This run uses the IHP SG13G2 PDK with a modified .lib file. The gates' delay, capacitance and power values were changed, so the results differ from those of the original IHP SG13G2. The other PDK files (.lef, .gds, wire RC) are unchanged.

===== src/rtl/vga_scanout.sv =====
// Raster timing generator for the VGA display path: pixel prescaler, h/v counters,
// and a one-pixel-period registered RGB/sync output stage with a frame tick.
module vga_scanout #(
    parameter int H_ACTIVE = 640,
    parameter int H_FP     = 16,
    parameter int H_SYNC   = 96,
    parameter int H_BP     = 48,
    parameter int V_ACTIVE = 480,
    parameter int V_FP     = 10,
    parameter int V_SYNC   = 2,
    parameter int V_BP     = 33,
    parameter int PIX_DIV  = 1
) (
    input  logic       clk,
    input  logic       reset,
    output logic [9:0] colPos,
    output logic [9:0] rowPos,
    output logic       on,
    input  logic [5:0] color,
    output logic [1:0] vga_r,
    output logic [1:0] vga_g,
    output logic [1:0] vga_b,
    output logic       hsync_n,
    output logic       vsync_n,
    output logic       frame_tick
);

    localparam int H_TOTAL = H_ACTIVE + H_FP + H_SYNC + H_BP;
    localparam int V_TOTAL = V_ACTIVE + V_FP + V_SYNC + V_BP;
    localparam int PDW     = (PIX_DIV > 1) ? $clog2(PIX_DIV) : 1;

    localparam logic [PDW-1:0] PDIV_LAST = PDW'(PIX_DIV - 1);
    localparam logic [PDW-1:0] PDIV_ONE  = PDW'(1);
    localparam logic [9:0]     H_LAST    = 10'(H_TOTAL - 1);
    localparam logic [9:0]     V_LAST    = 10'(V_TOTAL - 1);
    localparam logic [9:0]     H_ACT     = 10'(H_ACTIVE);
    localparam logic [9:0]     V_ACT     = 10'(V_ACTIVE);
    // Sync windows compared at 11 bits so an end bound of 1024 cannot alias to 0.
    localparam logic [10:0]    HS_BEG    = 11'(H_ACTIVE + H_FP);
    localparam logic [10:0]    HS_END    = 11'(H_ACTIVE + H_FP + H_SYNC);
    localparam logic [10:0]    VS_BEG    = 11'(V_ACTIVE + V_FP);
    localparam logic [10:0]    VS_END    = 11'(V_ACTIVE + V_FP + V_SYNC);

    logic [PDW-1:0] pdiv_q, pdiv_d;
    logic [9:0]     hcnt_q, hcnt_d;
    logic [9:0]     vcnt_q, vcnt_d;
    logic [5:0]     rgb_q, rgb_d;
    logic           hs_q, hs_d;
    logic           vs_q, vs_d;

    logic           pix_en_s;
    logic           on_s;
    logic           line_end_s;
    logic           hs_act_s;
    logic           vs_act_s;

    // Decode enables and windows from the current counter registers.
    always_comb begin
        pix_en_s   = (pdiv_q == PDIV_LAST);
        on_s       = (hcnt_q < H_ACT) && (vcnt_q < V_ACT);
        line_end_s = (hcnt_q == H_LAST);
        hs_act_s   = ({1'b0, hcnt_q} >= HS_BEG) && ({1'b0, hcnt_q} < HS_END);
        vs_act_s   = ({1'b0, vcnt_q} >= VS_BEG) && ({1'b0, vcnt_q} < VS_END);
    end

    // Next state: everything except the prescaler advances only on a pixel enable.
    always_comb begin
        pdiv_d = pdiv_q;
        hcnt_d = hcnt_q;
        vcnt_d = vcnt_q;
        rgb_d  = rgb_q;
        hs_d   = hs_q;
        vs_d   = vs_q;
        if (pix_en_s) begin
            pdiv_d = '0;
            if (line_end_s) begin
                hcnt_d = 10'd0;
                if (vcnt_q == V_LAST) begin
                    vcnt_d = 10'd0;
                end else begin
                    vcnt_d = vcnt_q + 10'd1;
                end
            end else begin
                hcnt_d = hcnt_q + 10'd1;
                vcnt_d = vcnt_q;
            end
            rgb_d = on_s ? color : 6'd0;
            hs_d  = ~hs_act_s;
            vs_d  = ~vs_act_s;
        end else begin
            pdiv_d = pdiv_q + PDIV_ONE;
        end
    end

    // State and output-stage registers with asynchronous reset.
    always_ff @(posedge clk or posedge reset) begin
        if (reset) begin
            pdiv_q <= '0;
            hcnt_q <= 10'd0;
            vcnt_q <= 10'd0;
            rgb_q  <= 6'd0;
            hs_q   <= 1'b1;
            vs_q   <= 1'b1;
        end else begin
            pdiv_q <= pdiv_d;
            hcnt_q <= hcnt_d;
            vcnt_q <= vcnt_d;
            rgb_q  <= rgb_d;
            hs_q   <= hs_d;
            vs_q   <= vs_d;
        end
    end

    assign colPos     = hcnt_q;
    assign rowPos     = vcnt_q;
    assign on         = on_s;
    assign vga_r      = rgb_q[5:4];
    assign vga_g      = rgb_q[3:2];
    assign vga_b      = rgb_q[1:0];
    assign hsync_n    = hs_q;
    assign vsync_n    = vs_q;
    assign frame_tick = (hcnt_q == 10'd0) && (vcnt_q == V_ACT) && pix_en_s;

endmodule


===== config.mk =====
export PLATFORM = ihp-sg13g2
export DESIGN_NAME = vga_scanout
export DESIGN_NICKNAME = d
export VERILOG_FILES = /design/src/rtl/vga_scanout.sv
export SDC_FILE = /design/constraint.sdc
export NUM_CORES = 1
export LEC_CHECK = 0
export BUFFER_PORTS_ARGS = -buffer_cell sg13g2_buf_2
export CORE_MARGIN = 24
export CORE_UTILIZATION = 35
export CTS_CLUSTER_SIZE = 4
export DETAILED_ROUTE_END_ITERATION = 6
export LIB_FILES = /design/modified/sg13g2_stdcell_typ_1p20V_25C.lib
export PLACE_DENSITY = 0.68
export SETUP_SLACK_MARGIN = 0.1
export SYNTH_ARGS = -nofsm -noshare
export SYNTH_HDL_FRONTEND = slang
export SYNTH_SLANG_ARGS = --single-unit

===== constraint.sdc =====
create_clock -name clk -period 2.1 [get_ports clk]
set_clock_uncertainty 0.15 [all_clocks]
set_input_delay 0.42 -clock clk [delete_from_list [all_inputs] [get_ports clk]]
set_output_delay 0.42 -clock clk [all_outputs]
set_load 0.02 [all_outputs]

===== ihp-sg13g2_excerpts/config.mk =====
# Excerpt of ihp-sg13g2/config.mk
# The design's config.mk overrides what is set with ?=.
export DONT_USE_CELLS += \
sg13g2_lgcp_1 \
sg13g2_sighold \
sg13g2_slgcp_1 \
sg13g2_dfrbp_2
export CORE_MARGIN ?= 17.5
export PLACE_DENSITY ?= 0.65
export MIN_ROUTING_LAYER    ?= Metal2
export MAX_ROUTING_LAYER    ?= Metal5

===== ihp-sg13g2_excerpts/tech.lef =====
# Excerpt of ihp-sg13g2/lef/sg13g2_tech.lef
LAYER Metal2
  TYPE ROUTING ;
  DIRECTION VERTICAL ;
  PITCH 0.48 ;
  WIDTH 0.20 ;
END Metal2
LAYER Metal3
  TYPE ROUTING ;
  DIRECTION HORIZONTAL ;
  PITCH 0.42 ;
  WIDTH 0.20 ;
END Metal3
LAYER Metal4
  TYPE ROUTING ;
  DIRECTION VERTICAL ;
  PITCH 0.48 ;
  WIDTH 0.20 ;
END Metal4
LAYER Metal5
  TYPE ROUTING ;
  DIRECTION HORIZONTAL ;
  PITCH 0.42 ;
  WIDTH 0.20 ;
END Metal5
# Excerpt of ihp-sg13g2/lef/sg13g2_stdcell.lef
SITE CoreSite
  CLASS CORE ;
  SIZE 0.48 BY 3.78 ;
END CoreSite

===== ihp-sg13g2_excerpts/setRC.tcl =====
# Excerpt of ihp-sg13g2/setRC.tcl
# kohm/um and pF/um, for estimates until the routed wires are extracted.
set_layer_rc -layer Metal2 -resistance 2.53519E-03 -capacitance 1.69121E-04
set_layer_rc -layer Metal3 -resistance 1.54329E-03 -capacitance 1.82832E-04
set_layer_rc -layer Metal4 -resistance 6.31424E-04 -capacitance 1.66454E-04
set_layer_rc -layer Metal5 -resistance 6.84051E-04 -capacitance 8.57431E-05
set_wire_rc -signal -resistance 2.07259E-03 -capacitance 1.73072E-04
set_wire_rc -clock -resistance 2.48603E-03 -capacitance 1.44812E-04

===== ihp-sg13g2_excerpts/modified/cells.lib =====
/* modified .lib: these are not the original PDK's values */
/* An excerpt, not the whole library; the values are the modified ones that the flow read. Cells:
   for some kinds of gate, the type with the most instances after synthesis of run 1. Some cells of
   the worst setup path after layout of run 1 are included. Some of that path's arcs have their
   delay table, with only the index points near the path's slews and loads. The other tables are
   samples, cut to their first index points. Everything else is left out. */
/* /design/modified/sg13g2_stdcell_typ_1p20V_25C.lib (modified) */
library (sg13g2_stdcell_typ_1p20V_25C) {
  delay_model : table_lookup;
  capacitive_load_unit (1,pf);
  leakage_power_unit : "1pW";
  time_unit : "1ns";
  voltage_unit : "1V";
  nom_voltage : 1.2;
  power_lut_template (POWER_7x7ds1) {
    variable_1 : input_transition_time;
    variable_2 : total_output_net_capacitance;
  }
  lu_table_template (TIMING_DELAY_7x7ds1) {
    variable_1 : input_net_transition;
    variable_2 : total_output_net_capacitance;
  }
  power_lut_template (passive_POWER_7x1ds1) {
    variable_1 : input_transition_time;
  }
  cell (sg13g2_a21oi_1) {
    area : 9.072;
    cell_leakage_power : 269.021;
    pin (Y) {
      direction : "output";
      function : "!((A1*A2)+B1)";
      timing () {
        related_pin : "A1";
        timing_sense : negative_unate;
        timing_type : combinational;
        cell_rise (TIMING_DELAY_7x7ds1) {
          index_1 ("0.0186, 0.0966");
          index_2 ("0.001, 0.0234, 0.039");
          values ( \
            "0.0469102, 0.178703, 0.268736", \
            "0.0726478, 0.211162, 0.301619" \
          );
        }
      }
    }
    pin (A1) {
      direction : "input";
      capacitance : 0.00316462;
    }
    pin (A2) {
      direction : "input";
      capacitance : 0.00320196;
    }
    pin (B1) {
      direction : "input";
      capacitance : 0.0030222;
    }
  }
  cell (sg13g2_and2_1) {
    area : 9.072;
    cell_leakage_power : 196.782;
    pin (X) {
      direction : "output";
      function : "(A*B)";
      internal_power () {
        related_pin : "B";
        rise_power (POWER_7x7ds1) {
          index_1 ("0.0186, 0.0966");
          index_2 ("0.001, 0.0234, 0.039");
          values ( \
            "0.0101712, 0.0106951, 0.0106982", \
            "0.00985034, 0.0103193, 0.0104447" \
          );
        }
      }
    }
    pin (A) {
      direction : "input";
      capacitance : 0.00315277;
    }
    pin (B) {
      direction : "input";
      capacitance : 0.00314479;
    }
  }
  cell (sg13g2_and4_1) {
    area : 14.5152;
    pin (X) {
      direction : "output";
      function : "(A*B*C*D)";
      timing () {
        related_pin : "B";
        timing_sense : positive_unate;
        timing_type : combinational;
        cell_rise (TIMING_DELAY_7x7ds1) {
          index_1 ("0.0966, 0.174");
          index_2 ("0.001, 0.0234");
          values ( \
            "0.199448, 0.305492", \
            "0.229311, 0.33721" \
          );
        }
      }
    }
    pin (A) {
      direction : "input";
      capacitance : 0.00293851;
    }
    pin (B) {
      direction : "input";
      capacitance : 0.00309478;
    }
    pin (C) {
      direction : "input";
      capacitance : 0.00308908;
    }
    pin (D) {
      direction : "input";
      capacitance : 0.00309895;
    }
  }
  cell (sg13g2_buf_1) {
    area : 7.2576;
    cell_leakage_power : 204.086;
    pin (X) {
      direction : "output";
      function : "A";
    }
    pin (A) {
      direction : "input";
      capacitance : 0.00269343;
    }
  }
  cell (sg13g2_buf_2) {
    area : 9.072;
    pin (X) {
      direction : "output";
      function : "A";
      timing () {
        related_pin : "A";
        timing_sense : positive_unate;
        timing_type : combinational;
        cell_rise (TIMING_DELAY_7x7ds1) {
          index_1 ("0.0186, 0.0966");
          index_2 ("0.001, 0.0468, 0.078");
          values ( \
            "0.0622358, 0.140084, 0.188663", \
            "0.103794, 0.182843, 0.231368" \
          );
        }
      }
    }
    pin (A) {
      direction : "input";
      capacitance : 0.00311692;
    }
  }
  cell (sg13g2_dfrbpq_1) {
    area : 48.9888;
    cell_leakage_power : 1230.34;
    pin (Q) {
      direction : "output";
      function : "IQ";
      timing () {
        related_pin : "CLK";
        timing_sense : non_unate;
        timing_type : rising_edge;
        cell_rise (TIMING_DELAY_7x7ds1) {
          index_1 ("0.0186, 0.0966, 0.174");
          index_2 ("0.0234, 0.039, 0.0648");
          values ( \
            "0.294669, 0.35228, 0.447867", \
            "0.345404, 0.403168, 0.498279", \
            "0.379383, 0.437132, 0.532229" \
          );
        }
      }
    }
    pin (CLK) {
      direction : "input";
      capacitance : 0.00329592;
      internal_power () {
        rise_power (passive_POWER_7x1ds1) {
          index_1 ("0.0186, 0.0966");
          values ( \
            "0.0145818, 0.0140719" \
          );
        }
      }
    }
    pin (D) {
      direction : "input";
      capacitance : 0.00168935;
    }
    pin (RESET_B) {
      direction : "input";
      capacitance : 0.00605313;
    }
    ff (IQ,IQN) {
      clear : "RESET_B'";
      clocked_on : "CLK";
      next_state : "D";
    }
  }
  cell (sg13g2_inv_1) {
    area : 5.4432;
    cell_leakage_power : 153.098;
    pin (Y) {
      direction : "output";
      function : "!(A)";
      timing () {
        related_pin : "A";
        timing_sense : negative_unate;
        timing_type : combinational;
        cell_rise (TIMING_DELAY_7x7ds1) {
          index_1 ("0.0186, 0.0966, 0.174");
          index_2 ("0.001, 0.0234");
          values ( \
            "0.0211816, 0.0874438", \
            "0.0410284, 0.1312", \
            "0.0509431, 0.165861" \
          );
        }
      }
    }
    pin (A) {
      direction : "input";
      capacitance : 0.00286745;
    }
  }
  cell (sg13g2_nand2_1) {
    area : 7.2576;
    cell_leakage_power : 123.493;
    pin (Y) {
      direction : "output";
      function : "!(A*B)";
    }
    pin (A) {
      direction : "input";
      capacitance : 0.00274163;
    }
    pin (B) {
      direction : "input";
      capacitance : 0.00282921;
    }
  }
  cell (sg13g2_nand4_1) {
    area : 10.8864;
    pin (Y) {
      direction : "output";
      function : "!(A*B*C*D)";
      timing () {
        related_pin : "B";
        timing_sense : negative_unate;
        timing_type : combinational;
        cell_fall (TIMING_DELAY_7x7ds1) {
          index_1 ("0.0966, 0.174");
          index_2 ("0.001, 0.0234");
          values ( \
            "0.116525, 0.33747", \
            "0.138643, 0.373914" \
          );
        }
      }
    }
    pin (A) {
      direction : "input";
      capacitance : 0.00272748;
    }
    pin (B) {
      direction : "input";
      capacitance : 0.00285982;
    }
    pin (C) {
      direction : "input";
      capacitance : 0.00287762;
    }
    pin (D) {
      direction : "input";
      capacitance : 0.00284937;
    }
  }
  cell (sg13g2_nor2_1) {
    area : 7.2576;
    cell_leakage_power : 112.776;
    pin (Y) {
      direction : "output";
      function : "!(A+B)";
    }
    pin (A) {
      direction : "input";
      capacitance : 0.00349678;
    }
    pin (B) {
      direction : "input";
      capacitance : 0.00335692;
    }
  }
  cell (sg13g2_nor4_2) {
    area : 21.7728;
    pin (Y) {
      direction : "output";
      function : "!(A+B+C+D)";
      timing () {
        related_pin : "D";
        timing_sense : negative_unate;
        timing_type : combinational;
        cell_rise (TIMING_DELAY_7x7ds1) {
          index_1 ("0.0186, 0.0966");
          index_2 ("0.001, 0.0468");
          values ( \
            "0.056662, 0.309322", \
            "0.0787489, 0.332633" \
          );
        }
      }
    }
    pin (A) {
      direction : "input";
      capacitance : 0.00662271;
    }
    pin (B) {
      direction : "input";
      capacitance : 0.00657473;
    }
    pin (C) {
      direction : "input";
      capacitance : 0.00652287;
    }
    pin (D) {
      direction : "input";
      capacitance : 0.00636407;
    }
  }
  cell (sg13g2_o21ai_1) {
    area : 9.072;
    cell_leakage_power : 169.698;
    pin (Y) {
      direction : "output";
      function : "!((A1+A2)*B1)";
      timing () {
        related_pin : "A1";
        timing_sense : negative_unate;
        timing_type : combinational;
        cell_rise (TIMING_DELAY_7x7ds1) {
          index_1 ("0.0186, 0.0966, 0.174");
          index_2 ("0.001, 0.0234, 0.039");
          values ( \
            "0.0855571, 0.286243, 0.42366", \
            "0.122046, 0.327721, 0.4655", \
            "0.145772, 0.363219, 0.501503" \
          );
        }
      }
    }
    pin (A1) {
      direction : "input";
      capacitance : 0.00472017;
    }
    pin (A2) {
      direction : "input";
      capacitance : 0.00467684;
    }
    pin (B1) {
      direction : "input";
      capacitance : 0.00449348;
    }
  }
  cell (sg13g2_or2_1) {
    area : 9.072;
    cell_leakage_power : 214.854;
    pin (X) {
      direction : "output";
      function : "(A+B)";
      timing () {
        related_pin : "A";
        timing_sense : positive_unate;
        timing_type : combinational;
        cell_rise (TIMING_DELAY_7x7ds1) {
          index_1 ("0.0186, 0.0966");
          index_2 ("0.001, 0.0234");
          values ( \
            "0.0535484, 0.116224", \
            "0.0888539, 0.152027" \
          );
        }
      }
    }
    pin (A) {
      direction : "input";
      capacitance : 0.002765;
    }
    pin (B) {
      direction : "input";
      capacitance : 0.00257277;
    }
  }
  cell (sg13g2_xnor2_1) {
    area : 14.5152;
    cell_leakage_power : 403.168;
    pin (Y) {
      direction : "output";
      function : "!(A^B)";
      timing () {
        related_pin : "A";
        timing_sense : non_unate;
        timing_type : combinational;
        cell_rise (TIMING_DELAY_7x7ds1) {
          index_1 ("0.0186, 0.0966");
          index_2 ("0.001, 0.0234");
          values ( \
            "0.0614676, 0.210649", \
            "0.0925897, 0.246999" \
          );
        }
      }
      internal_power () {
        related_pin : "B";
        rise_power (POWER_7x7ds1) {
          index_1 ("0.0186, 0.0966, 0.174");
          index_2 ("0.001, 0.0234, 0.039");
          values ( \
            "0.00692055, 0.00689179, 0.00673478", \
            "0.0066272, 0.00676435, 0.00673102", \
            "0.00663205, 0.00677648, 0.00672864" \
          );
        }
      }
    }
    pin (A) {
      direction : "input";
      capacitance : 0.0075332;
    }
    pin (B) {
      direction : "input";
      capacitance : 0.00681834;
    }
  }
}

# results with the modified .lib
== Cells and area after synthesis of run 1, for the excerpt's cell types ==
{| class="wikitable"
|+ Cells by type
! cell type !! number !! area (um^2)
|-
| dfrbpq_1 || 28 || 1,371.7
|-
| nand2_1 || 11 || 79.8
|-
| and2_1 || 9 || 81.6
|-
| nor2_1 || 9 || 65.3
|-
| inv_1 || 7 || 38.1
|-
| xnor2_1 || 6 || 87.1
|-
| o21ai_1 || 5 || 45.4
|-
| nand4_1 || 4 || 43.5
|-
| a21oi_1 || 4 || 36.3
|-
| or2_1 || 3 || 27.2
|-
| buf_1 || 2 || 14.5
|-
| and4_1 || 1 || 14.5
|-
| other types (14) || 38 || 428.1
|-
| total || 127 || 2,333.2
|}

== Slew, load and delay along the final worst setup path of run 1 ==
With extracted wires. A load is pins plus wire; the timer also models wire resistance, so a delay can differ from the table's value at that load.

* Path type: register to output
* Launch clock arrival: 0.2276 ns

{| class="wikitable"
|+ Arc by arc
! cell type !! arc !! edges !! input wire delay (ns) !! slew at the input (ns) !! output load (pF) !! cell delay (ns)
|-
| dfrbpq_1 || CLK->Q || rise->rise || 0.0000 || 0.0571 || 0.0294 || 0.3418
|-
| nand4_1 || B->Y || rise->fall || 0.0004 || 0.1663 || 0.0059 || 0.1873
|-
| buf_2 || A->X || fall->fall || 0.0000 || 0.1422 || 0.0152 || 0.1455
|-
| nor4_2 || D->Y || fall->rise || 0.0002 || 0.0431 || 0.0099 || 0.1130
|-
| and4_1 || B->X || rise->rise || 0.0001 || 0.1371 || 0.0039 || 0.2291
|-
| buf_2 || A->X || rise->rise || 0.0000 || 0.0558 || 0.0248 || 0.1225
|}

* Data arrival time: 1.3682 ns
* Required time: 1.5300 ns
* Path slack: 0.1618 ns

# results with the modified .lib
==> impl_results.md, run 1 <==
* Port Buffers at 37
* Bufs and invs on worst path at 2
* Final Hold Viols at 0
* Crit path required time at 1.53 ns
* Worst Tran Pin Value at 0.2410 ns
* Metal2 Wirelength at 2.371 mm
* Die W at 129.7 um
* CP cell instances: nand4_1 -> buf_2 -> nor4_2 -> and4_1 -> buf_2
* DR WL/cell at 27.05 um
* Die ar. at between 15000 and 20000 um^2
* Hold-fix buffers at CTS at 0
* RePlAce Congestion at 0.5339
* Fraction of layout cells with a size suffix above 1 at about a quarter
* GR Overflow Total at 0
* Area share of the leading cell type in the synthesized netlist at 58.79%
* Setup_tns at 0 ns
* Register area share after synthesis at approximately 60%
* GR Util All Layers at 3.932%
* Crit path max-delay family: simple AND/OR/NAND/NOR gates
* Vias at between 1000 and 1500
* Post-Synthesis Net Count at 135
* Iteration-0 DRC count of the detailed router at 90
* Clk buf depth at 2
* Max-Cap Viols at 0
* DR vias/cell at 5.994
* Synth area leaders: dfrbpq_1, xnor2_1, xor2_1, and2_1, nand2_1
* Mean Syn Cell Area at 18.37 um^2
* Reg area at 1372 um^2
* RSZ-0062 raised after global routing: true
* CP Launch Type: flop
* Final nets at 187
* Fmax at around 520 MHz
* Final Max Slew Viols at 0
* Yosys warns at 1
* Post-synth top area cell: dfrbpq_1
* DRC Markers at 0
* Period minus WS final at 1.938 ns
* H-tree depth at 2
* Max IR drop VDD at 2.462 mV
* CTS Root Cell: buf_4
* Antenna diodes at 0
* Clk sink count at 28
* Worst rel slew slack at 90.39%
* WL Metal4 at 33 um
* Crit path from: rowPos[6]
* CTS tree: built
* Area of the multi-input gates at between 900 and 1000 um^2
* I/O pin count at 38
* Final core utilization at approximately 46%
* CP Capture Type: primary output
* Synthesized cell area at 2333 um^2
* Post-Syn Instances at 127
* Max-fanout violation count at 0
* Final period util at 92.30%
* P&R area growth vs syn at 20.68%
* FP Rows at 20
* Wirelength, routed at ~4.8 mm
* Crit path max fanout at 5
* Initial Utilization at a little under two fifths
* First-pass GRT wire length at 7.538 mm
* Setup violations, final at 0
* Clk slew on worst S/H paths at 0.06 ns
* Clock latency on the worst-skew pair at 0.23 ns
* Dpl hpwl at roughly 3.7 mm
* Die height at approximately 130 um
* Slowest stage cell, crit path: dfrbpq_1
* Tapcell Cnt at 0
* Netlist cell types at 26
* Largest stage delay, worst path at 0.34 ns
* R2r startpoint: colPos[1]
* Initial antenna violation count at 0
* Status: finished clean
* Largest net degree at the start of global routing at 9
* Total core area at 6169 um^2
* FF+latch count, synth at 28
* Worst path arrival time at about 1.4 ns
* Hold Crit Class: input pin to flop
* DR WL Metal3 at approximately 2.4 mm
* Final antenna-violating net count at 0
* WS Path Type: flop to primary output
* PwrDens at between 400 and 500 nW/um^2
* Fillers at 382
* DR pass1 iterations at 4
* Number of global-route vias before repair at 1139
* Leak pwr at 305.8 nW
* Crit path top cell by count: buf_2
* Hold path start: color[4]
* Cts bufs inserted at 5
final timing paths:
path,endpoint,slack (ns),depth (start not counted)
max in group asynchronous,vsync_n,0.98,3
min in group asynchronous,rowPos[2],0.50,2
worst max-delay path,frame_tick,0.16,5
worst max register to register,rowPos[4],0.28,6
worst min register to register,colPos[3],0.28,1
worst min-delay path,rgb_q[4],0.22,2
stage by stage:
step	instance area (um^2)	total power (W)	hold slack (ns)	setup WS, ns	instances
5_1_grt	2816	0.001223	0.2049	0.05353	177
4_1_cts	2792	0.001203	0.2115	0.1074	176
3_5_place_dp	2713	0.0009805	0.2595	0.2725	170
2_1_floorplan	2333	0.0009660	0.3014	0.2828	127
6_report	2816	0.001195	0.2189	0.1618	177
3_3_place_gp	2713	0.0009798	0.2469	0.3268	170
cell type report:
cell class	instances	share of cell area, %
Inverter	7	1.353
Multi-Input combinational cell	90	32.80
Clock buffer	5	2.577
Timing Repair Buffer	47	14.56
Sequential cell	28	48.71
cells by family after synthesis:
logic type | count (synthesis) | synth area share, %
and+or+nand+nor | 66 | 26.52
xor gates and xnor gates | 12 | 7.465
AOI/OAI and AO/OA | 12 | 4.974
DFF | 28 | 58.79
buffers and inverters | 9 | 2.255
cells in the final DEF (no fill, tap or decap), types with 2 or more instances in the layout:
cell type / count
nand3_1: 5
and2_1: 9
nand4_1: 4
nor4_1: 4
xnor2_1: 6
buf_4: 5
a21oi_1: 4
and3_1: 2
o21ai_1: 5
inv_1: 7
nor3_1: 7
or4_1: 2
or2_1: 3
nor2b_1: 2
nor2_1: 9
nand2b_1: 2
nand2_1: 10
a22oi_1: 2
dfrbpq_1: 28
buf_1: 9
buf_2: 38
xor2_1: 6
power breakdown:
part	internal (W)	total (W)	switching, W
Clock	0.000111	0.000230	0.000118
Combinational	0.0000114	0.0000261	0.0000146
Sequential	0.000938	0.000939	0.000000808
Total	0.00106	0.00119	0.000134
worst register-to-register path, stage delays in order, from the launching register on:
cell	delay (ns)
dfrbpq_1	0.35
and4_2	0.33
and2_2	0.20
nand4_1	0.20
buf_1	0.18
nor2_1	0.10
xor2_1	0.13
synth_stat cells:
master / number
and4_1: 1
and2_1: 9
nor2b_1: 2
nor3_1: 7
nand3_1: 5
nand3b_1: 1
xor2_1: 6
a21o_1: 1
nor4_1: 5
or2_1: 3
nand2b_1: 2
a22oi_1: 2
and4_2: 1
or3_1: 1
dfrbpq_1: 28
xnor2_1: 6
and2_2: 1
buf_1: 2
inv_1: 7
or4_1: 2
a21oi_1: 4
nand2_1: 11
nand4_1: 4
nor2_1: 9
o21ai_1: 5
and3_1: 2
what timing repair did:
item                                    4_1_cts  5_1_grt
resized for setup                             0        2
setup buffers                                 1        1
endpoints found under the setup margin        1        3
pin swaps                                     1        1
layer usage:
layer / vias to the layer above / share of wire (%) / global-route usage, %
Metal1: 561 / - / -
Metal4: 0 / 0.69 / 0
Metal2: 488 / 50 / 9.035
Metal5: - / 0 / 0
Metal3: 12 / 50 / 6.904
sequential cells by signal (all words and copies together), names as in the netlist:
name,flops
vsync_n,1
hsync_n,1
colPos,10
rgb_q,6
rowPos,10
Note: power is estimated with default switching activity, not from simulation.
==> run 2, diff against run 1 <==
- CORE_MARGIN: 24 -> 20
# results with the modified .lib
==> run 2 against run 1 <==
- final area shrank 0.39%
- worst setup slack better by 0.029 ns
- core utilization up 0.093 points
- combinational power is essentially flat
- via count is 1.2% lower
- critical path depth fell by 1
- non-clock buffer count shrank 1
- first-iteration DRC count down 38%
- critical path type unchanged
- critical endpoint unchanged
- largest cell class unchanged
- largest power group unchanged
==> impl_results.md, run 2 (same netlist as run 1, synthesis figures left out) <==
* H-tree depth at 2 (unchanged)
* Antenna diodes at 0 (unchanged)
* First-pass GRT wire length at 6.804 mm (was 7.538 mm)
* Metal3 track demand over resource at 6.432% (was 6.904%)
* P&R area growth vs syn at 20.22% (was 20.68%)
* Wirelength, routed at 4.401 mm (was 4.787 mm)
* Initial antenna violation count at 0 (unchanged)
* RePlAce Congestion at 0.4880 (was 0.5339)
* Crit path max-delay family: simple AND/OR/NAND/NOR gates (unchanged)
* Tot Pwr at 0.001195 W (about the same)
* Die height at 121.7 um (was 129.7 um)
* DR WL/cell at 25.01 um (was 27.05 um)
* Tapcell Cnt at 0 (unchanged)
* Crit path max fanout at 4 (was 5)
* CP Launch Type: flop (unchanged)
* Worst rel slew slack at 89.66% (was 90.39%)
* DRC Markers at 0 (unchanged)
* Max-Cap Viols at 0 (unchanged)
* Placed cell area at 2713 um^2 (unchanged)
* GR peak layer: Metal2 (unchanged)
* Setup_tns at 0 ns (unchanged)
* Worst Tran Pin Value at 0.2593 ns (was 0.2410 ns)
* Setup violations, final at 0 (unchanged)
* Initial Utilization at 38.05% (was 37.82%)
* CTS Root Cell: buf_4 (unchanged)
* CP Capture Type: primary output (unchanged)
* GR Overflow Total at 0 (unchanged)
* Crit path from: rowPos[8] (was rowPos[6])
* Clk slew on worst S/H paths at 0.06 ns (about the same)
* Hold path start: color[3] (was color[4])
* Clock latency on the worst-skew pair at 0.23 ns (about the same)
* Most common cell after layout, fill and taps aside: buf_2 (unchanged)
* R2R depth at 5 (was 6)
* Fillers at 368 (was 382)
* Clk sink count at 28 (unchanged)
* Final nets at 186 (was 187)
* Final antenna-violating net count at 0 (unchanged)
* Die W at 121.7 um (was 129.7 um)
* Global-route track usage on Metal2 at 11.13% (was 9.035%)
* Crit path required time at 1.53 ns (about the same)
* Metal4 Use GR at 0% (unchanged)
* Period minus WS final at 1.910 ns (was 1.938 ns)
* Final period util at 90.93% (was 92.30%)
* CP cell instances: nand4_1 -> nor4_2 -> and4_1 -> buf_2 (was nand4_1 -> buf_2 -> nor4_2 -> and4_1 -> buf_2)
* RSZ-0062 raised after global routing: false (was true)
* GR Util All Layers at 4.247% (was 3.932%)
* Clk buf depth at 2 (unchanged)
* Number of global-route vias before repair at 1068 (was 1139)
* Worst path arrival time at 1.34 ns (was 1.37 ns)
* Total core area at 6133 um^2 (was 6169 um^2)
* Final Hold Viols at 0 (unchanged)
* Max-fanout violation count at 0 (unchanged)
* CTS tree: built (unchanged)
* FP Rows at 20 (unchanged)
* Largest stage delay, worst path at 0.32 ns (was 0.34 ns)
* Port Buffers at 37 (unchanged)
* R2r startpoint: colPos[0] (was colPos[1])
* Finished Cell Area at 2805 um^2 (was 2816 um^2)
* Slowest stage cell, crit path: dfrbpq_1 (unchanged)
* Min-Delay Path Depth at 2 (unchanged)
* I/O pin count at 38 (unchanged)
* Largest net degree at the start of global routing at 9 (unchanged)
* R2r endpoint: rowPos[8] (was rowPos[4])
* PwrDens at 425.9 nW/um^2 (was 424.3 nW/um^2)
* Vias at 1048 (was 1061)
* DR pass1 iterations at 4 (unchanged)
* DP Cell Count at 170 (unchanged)
* Most frequent cells in the layout: buf_2, dfrbpq_1, nand2_1 (unchanged)
* Status: finished clean (unchanged)
* Final worst slack at 0.1905 ns (was 0.1618 ns)
* Leak pwr at 309.1 nW (was 305.8 nW)
* Die ar. at 14800 um^2 (was 16810 um^2)
* DR vias/cell at 5.955 (was 5.994)
* Fmax at 523.7 MHz (was 515.9 MHz)
* Hold Crit Class: input pin to flop (unchanged)
* Bufs and invs on worst path at 1 (was 2)
* Final Max Slew Viols at 0 (unchanged)
* Max IR drop VDD at 3.686 mV (was 2.462 mV)
* Reg2Reg Setup Slack at 0.31 ns (was 0.28 ns)
* Hold EP: rgb_q[3] (was rgb_q[4])
* Fraction of layout cells with a size suffix above 1 at 26.14% (was 26.55%)
* Placement Setup Slack at 0.3059 ns (was 0.2725 ns)
* Cts bufs inserted at 5 (unchanged)
* WS Path Type: flop to primary output (unchanged)
* Iteration-0 DRC count of the detailed router at 56 (was 90)
* Dpl hpwl at 3.476 mm (was 3.742 mm)
* Non-Filler Instances at 176 (was 177)
==> run 2: cell count changes in the layout (fill, tap and decap cells not counted) <==
cell and change:
nand2_2 -1, dfrbpq_1 -1, buf_2 -1, nand2_1 +1, dfrbpq_2 +1
==> run 2: area by class of cell <==
cell class                 instances  area, um^2  share of cell area [%]
sequential                        28        1374                   48.97
multi-input combinational         90       919.9                   32.79
timing repair buffer              46       401.0                   14.29
clock buffer                       5       72.58                   2.587
inverter                           7       38.10                   1.358
==> run 2: stage by stage <==
step / utilization [%] / hold WS (ns)
after floorplan: - / 0.3014
after global placement: 44.23 / 0.2538
after detailed placement: 44.23 / 0.2608
after CTS: 45.53 / 0.2165
after global routing: 45.74 / 0.2146
final: 45.74 / 0.2214
==> run 2: report_power, final <==
| part | total (W) | switching (W) | internal [W] |
|---|---|---|---|
| clock | 0.000230 | 0.000118 | 0.000111 |
| combinational | 0.0000259 | 0.0000144 | 0.0000114 |
| sequential | 0.000939 | 0.000000872 | 0.000938 |
| total | 0.00119 | 0.000133 | 0.00106 |
==> run 2: repair_timing <==
action | CTS | global route
hold buffers | 0 | 0
gates cloned | 0 | 0
setup buffers | 1 | 0
resized for setup | 0 | 2
pin swaps | 1 | 1
endpoints found under the setup margin | 1 | 1
==> run 2: worst reg2reg max path: stages, from the launching register on <==
cell	delay, ns
dfrbpq_1	0.36
and4_2	0.30
nand2_1	0.20
or4_1	0.33
nor3_1	0.15
xor2_1	0.14
==> run 2: routing by layer <==
layer | wire length, um | up-vias | part of all wire, %
Metal5 | 0 | - | 0
Metal4 | 84 | 0 | 1.9
Metal3 | 1938 | 21 | 44
Metal2 | 2378 | 466 | 54
Metal1 | - | 561 | -
==> run 2: how the worst max path moves through the flow <==
stage,endpoint,slack (ns),depth (start not counted)
CTS,frame_tick,0.15,4
finish,frame_tick,0.19,4
global route,frame_tick,0.1,4
floorplan,rowPos[2],0.28,5
detailed placement,frame_tick,0.31,4
global placement,rowPos[8],0.38,5
==> run 3, diff against run 2 <==
- BUFFER_PORTS_ARGS: -buffer_cell sg13g2_buf_2 -> not set
- DONT_BUFFER_PORTS: not set -> 1
- PLACE_DENSITY: 0.68 -> 0.62
# results with the modified .lib
==> run 3 against run 2 <==
- via count down 8.6%
- final area fell by 8.7%
- total power is 0.84% lower
- combinational power down 53%
- routed wire length is 2.7% lower
- register-to-register slack better by 0.12 ns
==> impl_results.md, run 3 (same netlist as run 1, synthesis figures left out) <==
* Status: finished clean (unchanged)
* H-tree depth at 2 (unchanged)
* Period minus WS final at 1.886 ns (was 1.910 ns)
* FP Rows at 20 (unchanged)
* Max-Cap Viols at 0 (unchanged)
* Iteration-0 DRC count of the detailed router at 55 (was 56)
* Final nets at 161 (was 186)
* WS Path Type: flop to primary output (unchanged)
* Max-fanout violation count at 0 (unchanged)
* Placed cell area at 2471 um^2 (was 2713 um^2)
* RSZ-0062 raised after global routing: false (unchanged)
* Initial Utilization at 38.05% (unchanged)
* DR pass1 iterations at 4 (unchanged)
* Crit path max fanout at 4 (unchanged)
* Reg2Reg Setup Slack at 0.43 ns (was 0.31 ns)
* Post-CTS Setup Bufs at 0 (was 1)
* Clk buf depth at 2 (unchanged)
* GR Util All Layers at 4.155% (was 4.247%)
* DRC Markers at 0 (unchanged)
* DR WL Metal3 at 2.020 mm (was 1.938 mm)
* Cts bufs inserted at 5 (unchanged)
* Slowest stage cell, crit path: and4_2 (was dfrbpq_1)
* Fraction of layout cells with a size suffix above 1 at 7.947% (was 26.14%)
* First-pass GRT wire length at 6.516 mm (was 6.804 mm)
* Finished Cell Area at 2562 um^2 (was 2805 um^2)
* Most frequent cells in the layout: dfrbpq_1, buf_1, nand2_1 (was buf_2, dfrbpq_1, nand2_1)
* GR Overflow Total at 0 (unchanged)
* Worst rel slew slack at 86.99% (was 89.66%)
* I/O pin count at 38 (unchanged)
* Largest stage delay, worst path at 0.35 ns (was 0.32 ns)
* Max IR drop VDD at 4.947 mV (was 3.686 mV)
* RePlAce Congestion at 0.5135 (was 0.4880)
* WL Metal4 at 38 um (was 84 um)
* Hold Crit Class: input pin to flop (unchanged)
* Fmax at 530.1 MHz (was 523.7 MHz)
* DR vias/cell at 6.344 (was 5.955)
* CP Capture Type: primary output (unchanged)
* Leak pwr at 317.8 nW (was 309.1 nW)
* Tapcell Cnt at 0 (unchanged)
* Number of global-route vias before repair at 956 (was 1068)
* Dpl hpwl at 3.410 mm (was 3.476 mm)
* Worst path arrival time at 1.32 ns (was 1.34 ns)
* Bufs and invs on worst path at 0 (was 1)
* Clock latency on the worst-skew pair at 0.23 ns (about the same)
* Crit path max-delay family: simple AND/OR/NAND/NOR gates (unchanged)
* Largest net degree at the start of global routing at 9 (unchanged)
* Crit path required time at 1.53 ns (about the same)
* Setup violations, final at 0 (unchanged)
* Non-Filler Instances at 151 (was 176)
* Antenna diodes at 0 (unchanged)
* CP cell instances: nand4_1 -> nor4_2 -> and4_2 (was nand4_1 -> nor4_2 -> and4_1 -> buf_2)
* Clk slew on worst S/H paths at 0.06 ns (about the same)
* Final Hold Viols at 0 (unchanged)
* Total core area at 6133 um^2 (unchanged)
* Die ar. at 14800 um^2 (unchanged)
* Fillers at 387 (was 368)
* Hold-fix buffers at CTS at 0 (unchanged)
* CTS Root Cell: buf_4 (unchanged)
* DR WL/cell at 28.36 um (was 25.01 um)
* Most common cell after layout, fill and taps aside: dfrbpq_1 (was buf_2)
* Port Buffers at 0 (was 37)
* CP Launch Type: flop (unchanged)
* Die W at 121.7 um (unchanged)
* P&R area growth vs syn at 9.798% (was 20.22%)
* PwrDens at 462.3 nW/um^2 (was 425.9 nW/um^2)
* Die height at 121.7 um (unchanged)
* Final period util at 89.82% (was 90.93%)
* Clk sink count at 28 (unchanged)
* CTS tree: built (unchanged)
* DP Cell Count at 146 (was 170)
* Metal2 Wirelength at 2.223 mm (was 2.378 mm)
* Worst Tran Pin Value at 0.3262 ns (was 0.2593 ns)
* Vias at 958 (was 1048)
* Final antenna-violating net count at 0 (unchanged)
* Final Max Slew Viols at 0 (unchanged)
* Initial antenna violation count at 0 (unchanged)
* Setup_tns at 0 ns (unchanged)
* Wirelength, routed at 4.282 mm (was 4.401 mm)
-- run 3: worst paths after layout --
check | cells past startpoint | startpoint | end
worst min-delay path | 1 | color[2] | rgb_q[2]
max in group asynchronous | 2 | reset | rowPos[0]
worst max register to register | 6 | colPos[2] | rowPos[4]
worst max-delay path | 3 | rowPos[7] | frame_tick
min in group asynchronous | 1 | reset | colPos[4]
worst min register to register | 1 | rowPos[3] | vsync_n
-- run 3: layout make-up --
cell class	count	area, um^2	share of cell area, %
Sequential cell	28	1374	53.61
Multi-Input combinational cell	90	921.7	35.98
Timing Repair Buffer	21	156.0	6.091
Clock buffer	5	72.58	2.833
Inverter	7	38.10	1.487
-- run 3: metal layers --
| layer | GRT usage, % | share of wire, % | vias up |
|---|---|---|---|
| Metal5 | 0 | 0 | - |
| Metal4 | 0 | 0.89 | 0 |
| Metal3 | 6.829 | 47 | 14 |
| Metal2 | 10.18 | 52 | 431 |
| Metal1 | - | - | 513 |
-- run 3: where the power goes --
| group | internal (W) | switching [W] |
|---|---|---|
| combinational | 0.00000378 | 0.00000826 |
| clock | 0.000111 | 0.000118 |
| sequential | 0.000938 | 0.00000475 |
| total | 0.00105 | 0.000131 |
-- run 3: per-stage QoR --
| step | hold slack (ns) | utilization (%) | power, W | worst slack [ns] |
|---|---|---|---|---|
| 2_1_floorplan | 0.3014 | - | 0.0009660 | 0.2828 |
| 3_3_place_gp | 0.3047 | 40.30 | 0.0009701 | 0.3809 |
| 3_5_place_dp | 0.3125 | 40.30 | 0.0009705 | 0.3565 |
| 4_1_cts | 0.1401 | 41.54 | 0.001191 | 0.1707 |
| 5_1_grt | 0.1267 | 41.78 | 0.001207 | 0.09170 |
| 6_report | 0.1490 | 41.78 | 0.001184 | 0.2137 |
-- run 3: worst reg2reg max path: cells and delay by family, from the launching register on --
kind / cells / stage delay (ns)
buf+inv: 1 / 0.17
simple gates: 4 / 0.77
xor+xnor: 1 / 0.13
flops: 1 / 0.27
-- run 3: timing repair --
item | CTS | global route
endpoints found under the setup margin | 1 | 1
gates resized for setup | 2 | 3
pin swaps | 0 | 1
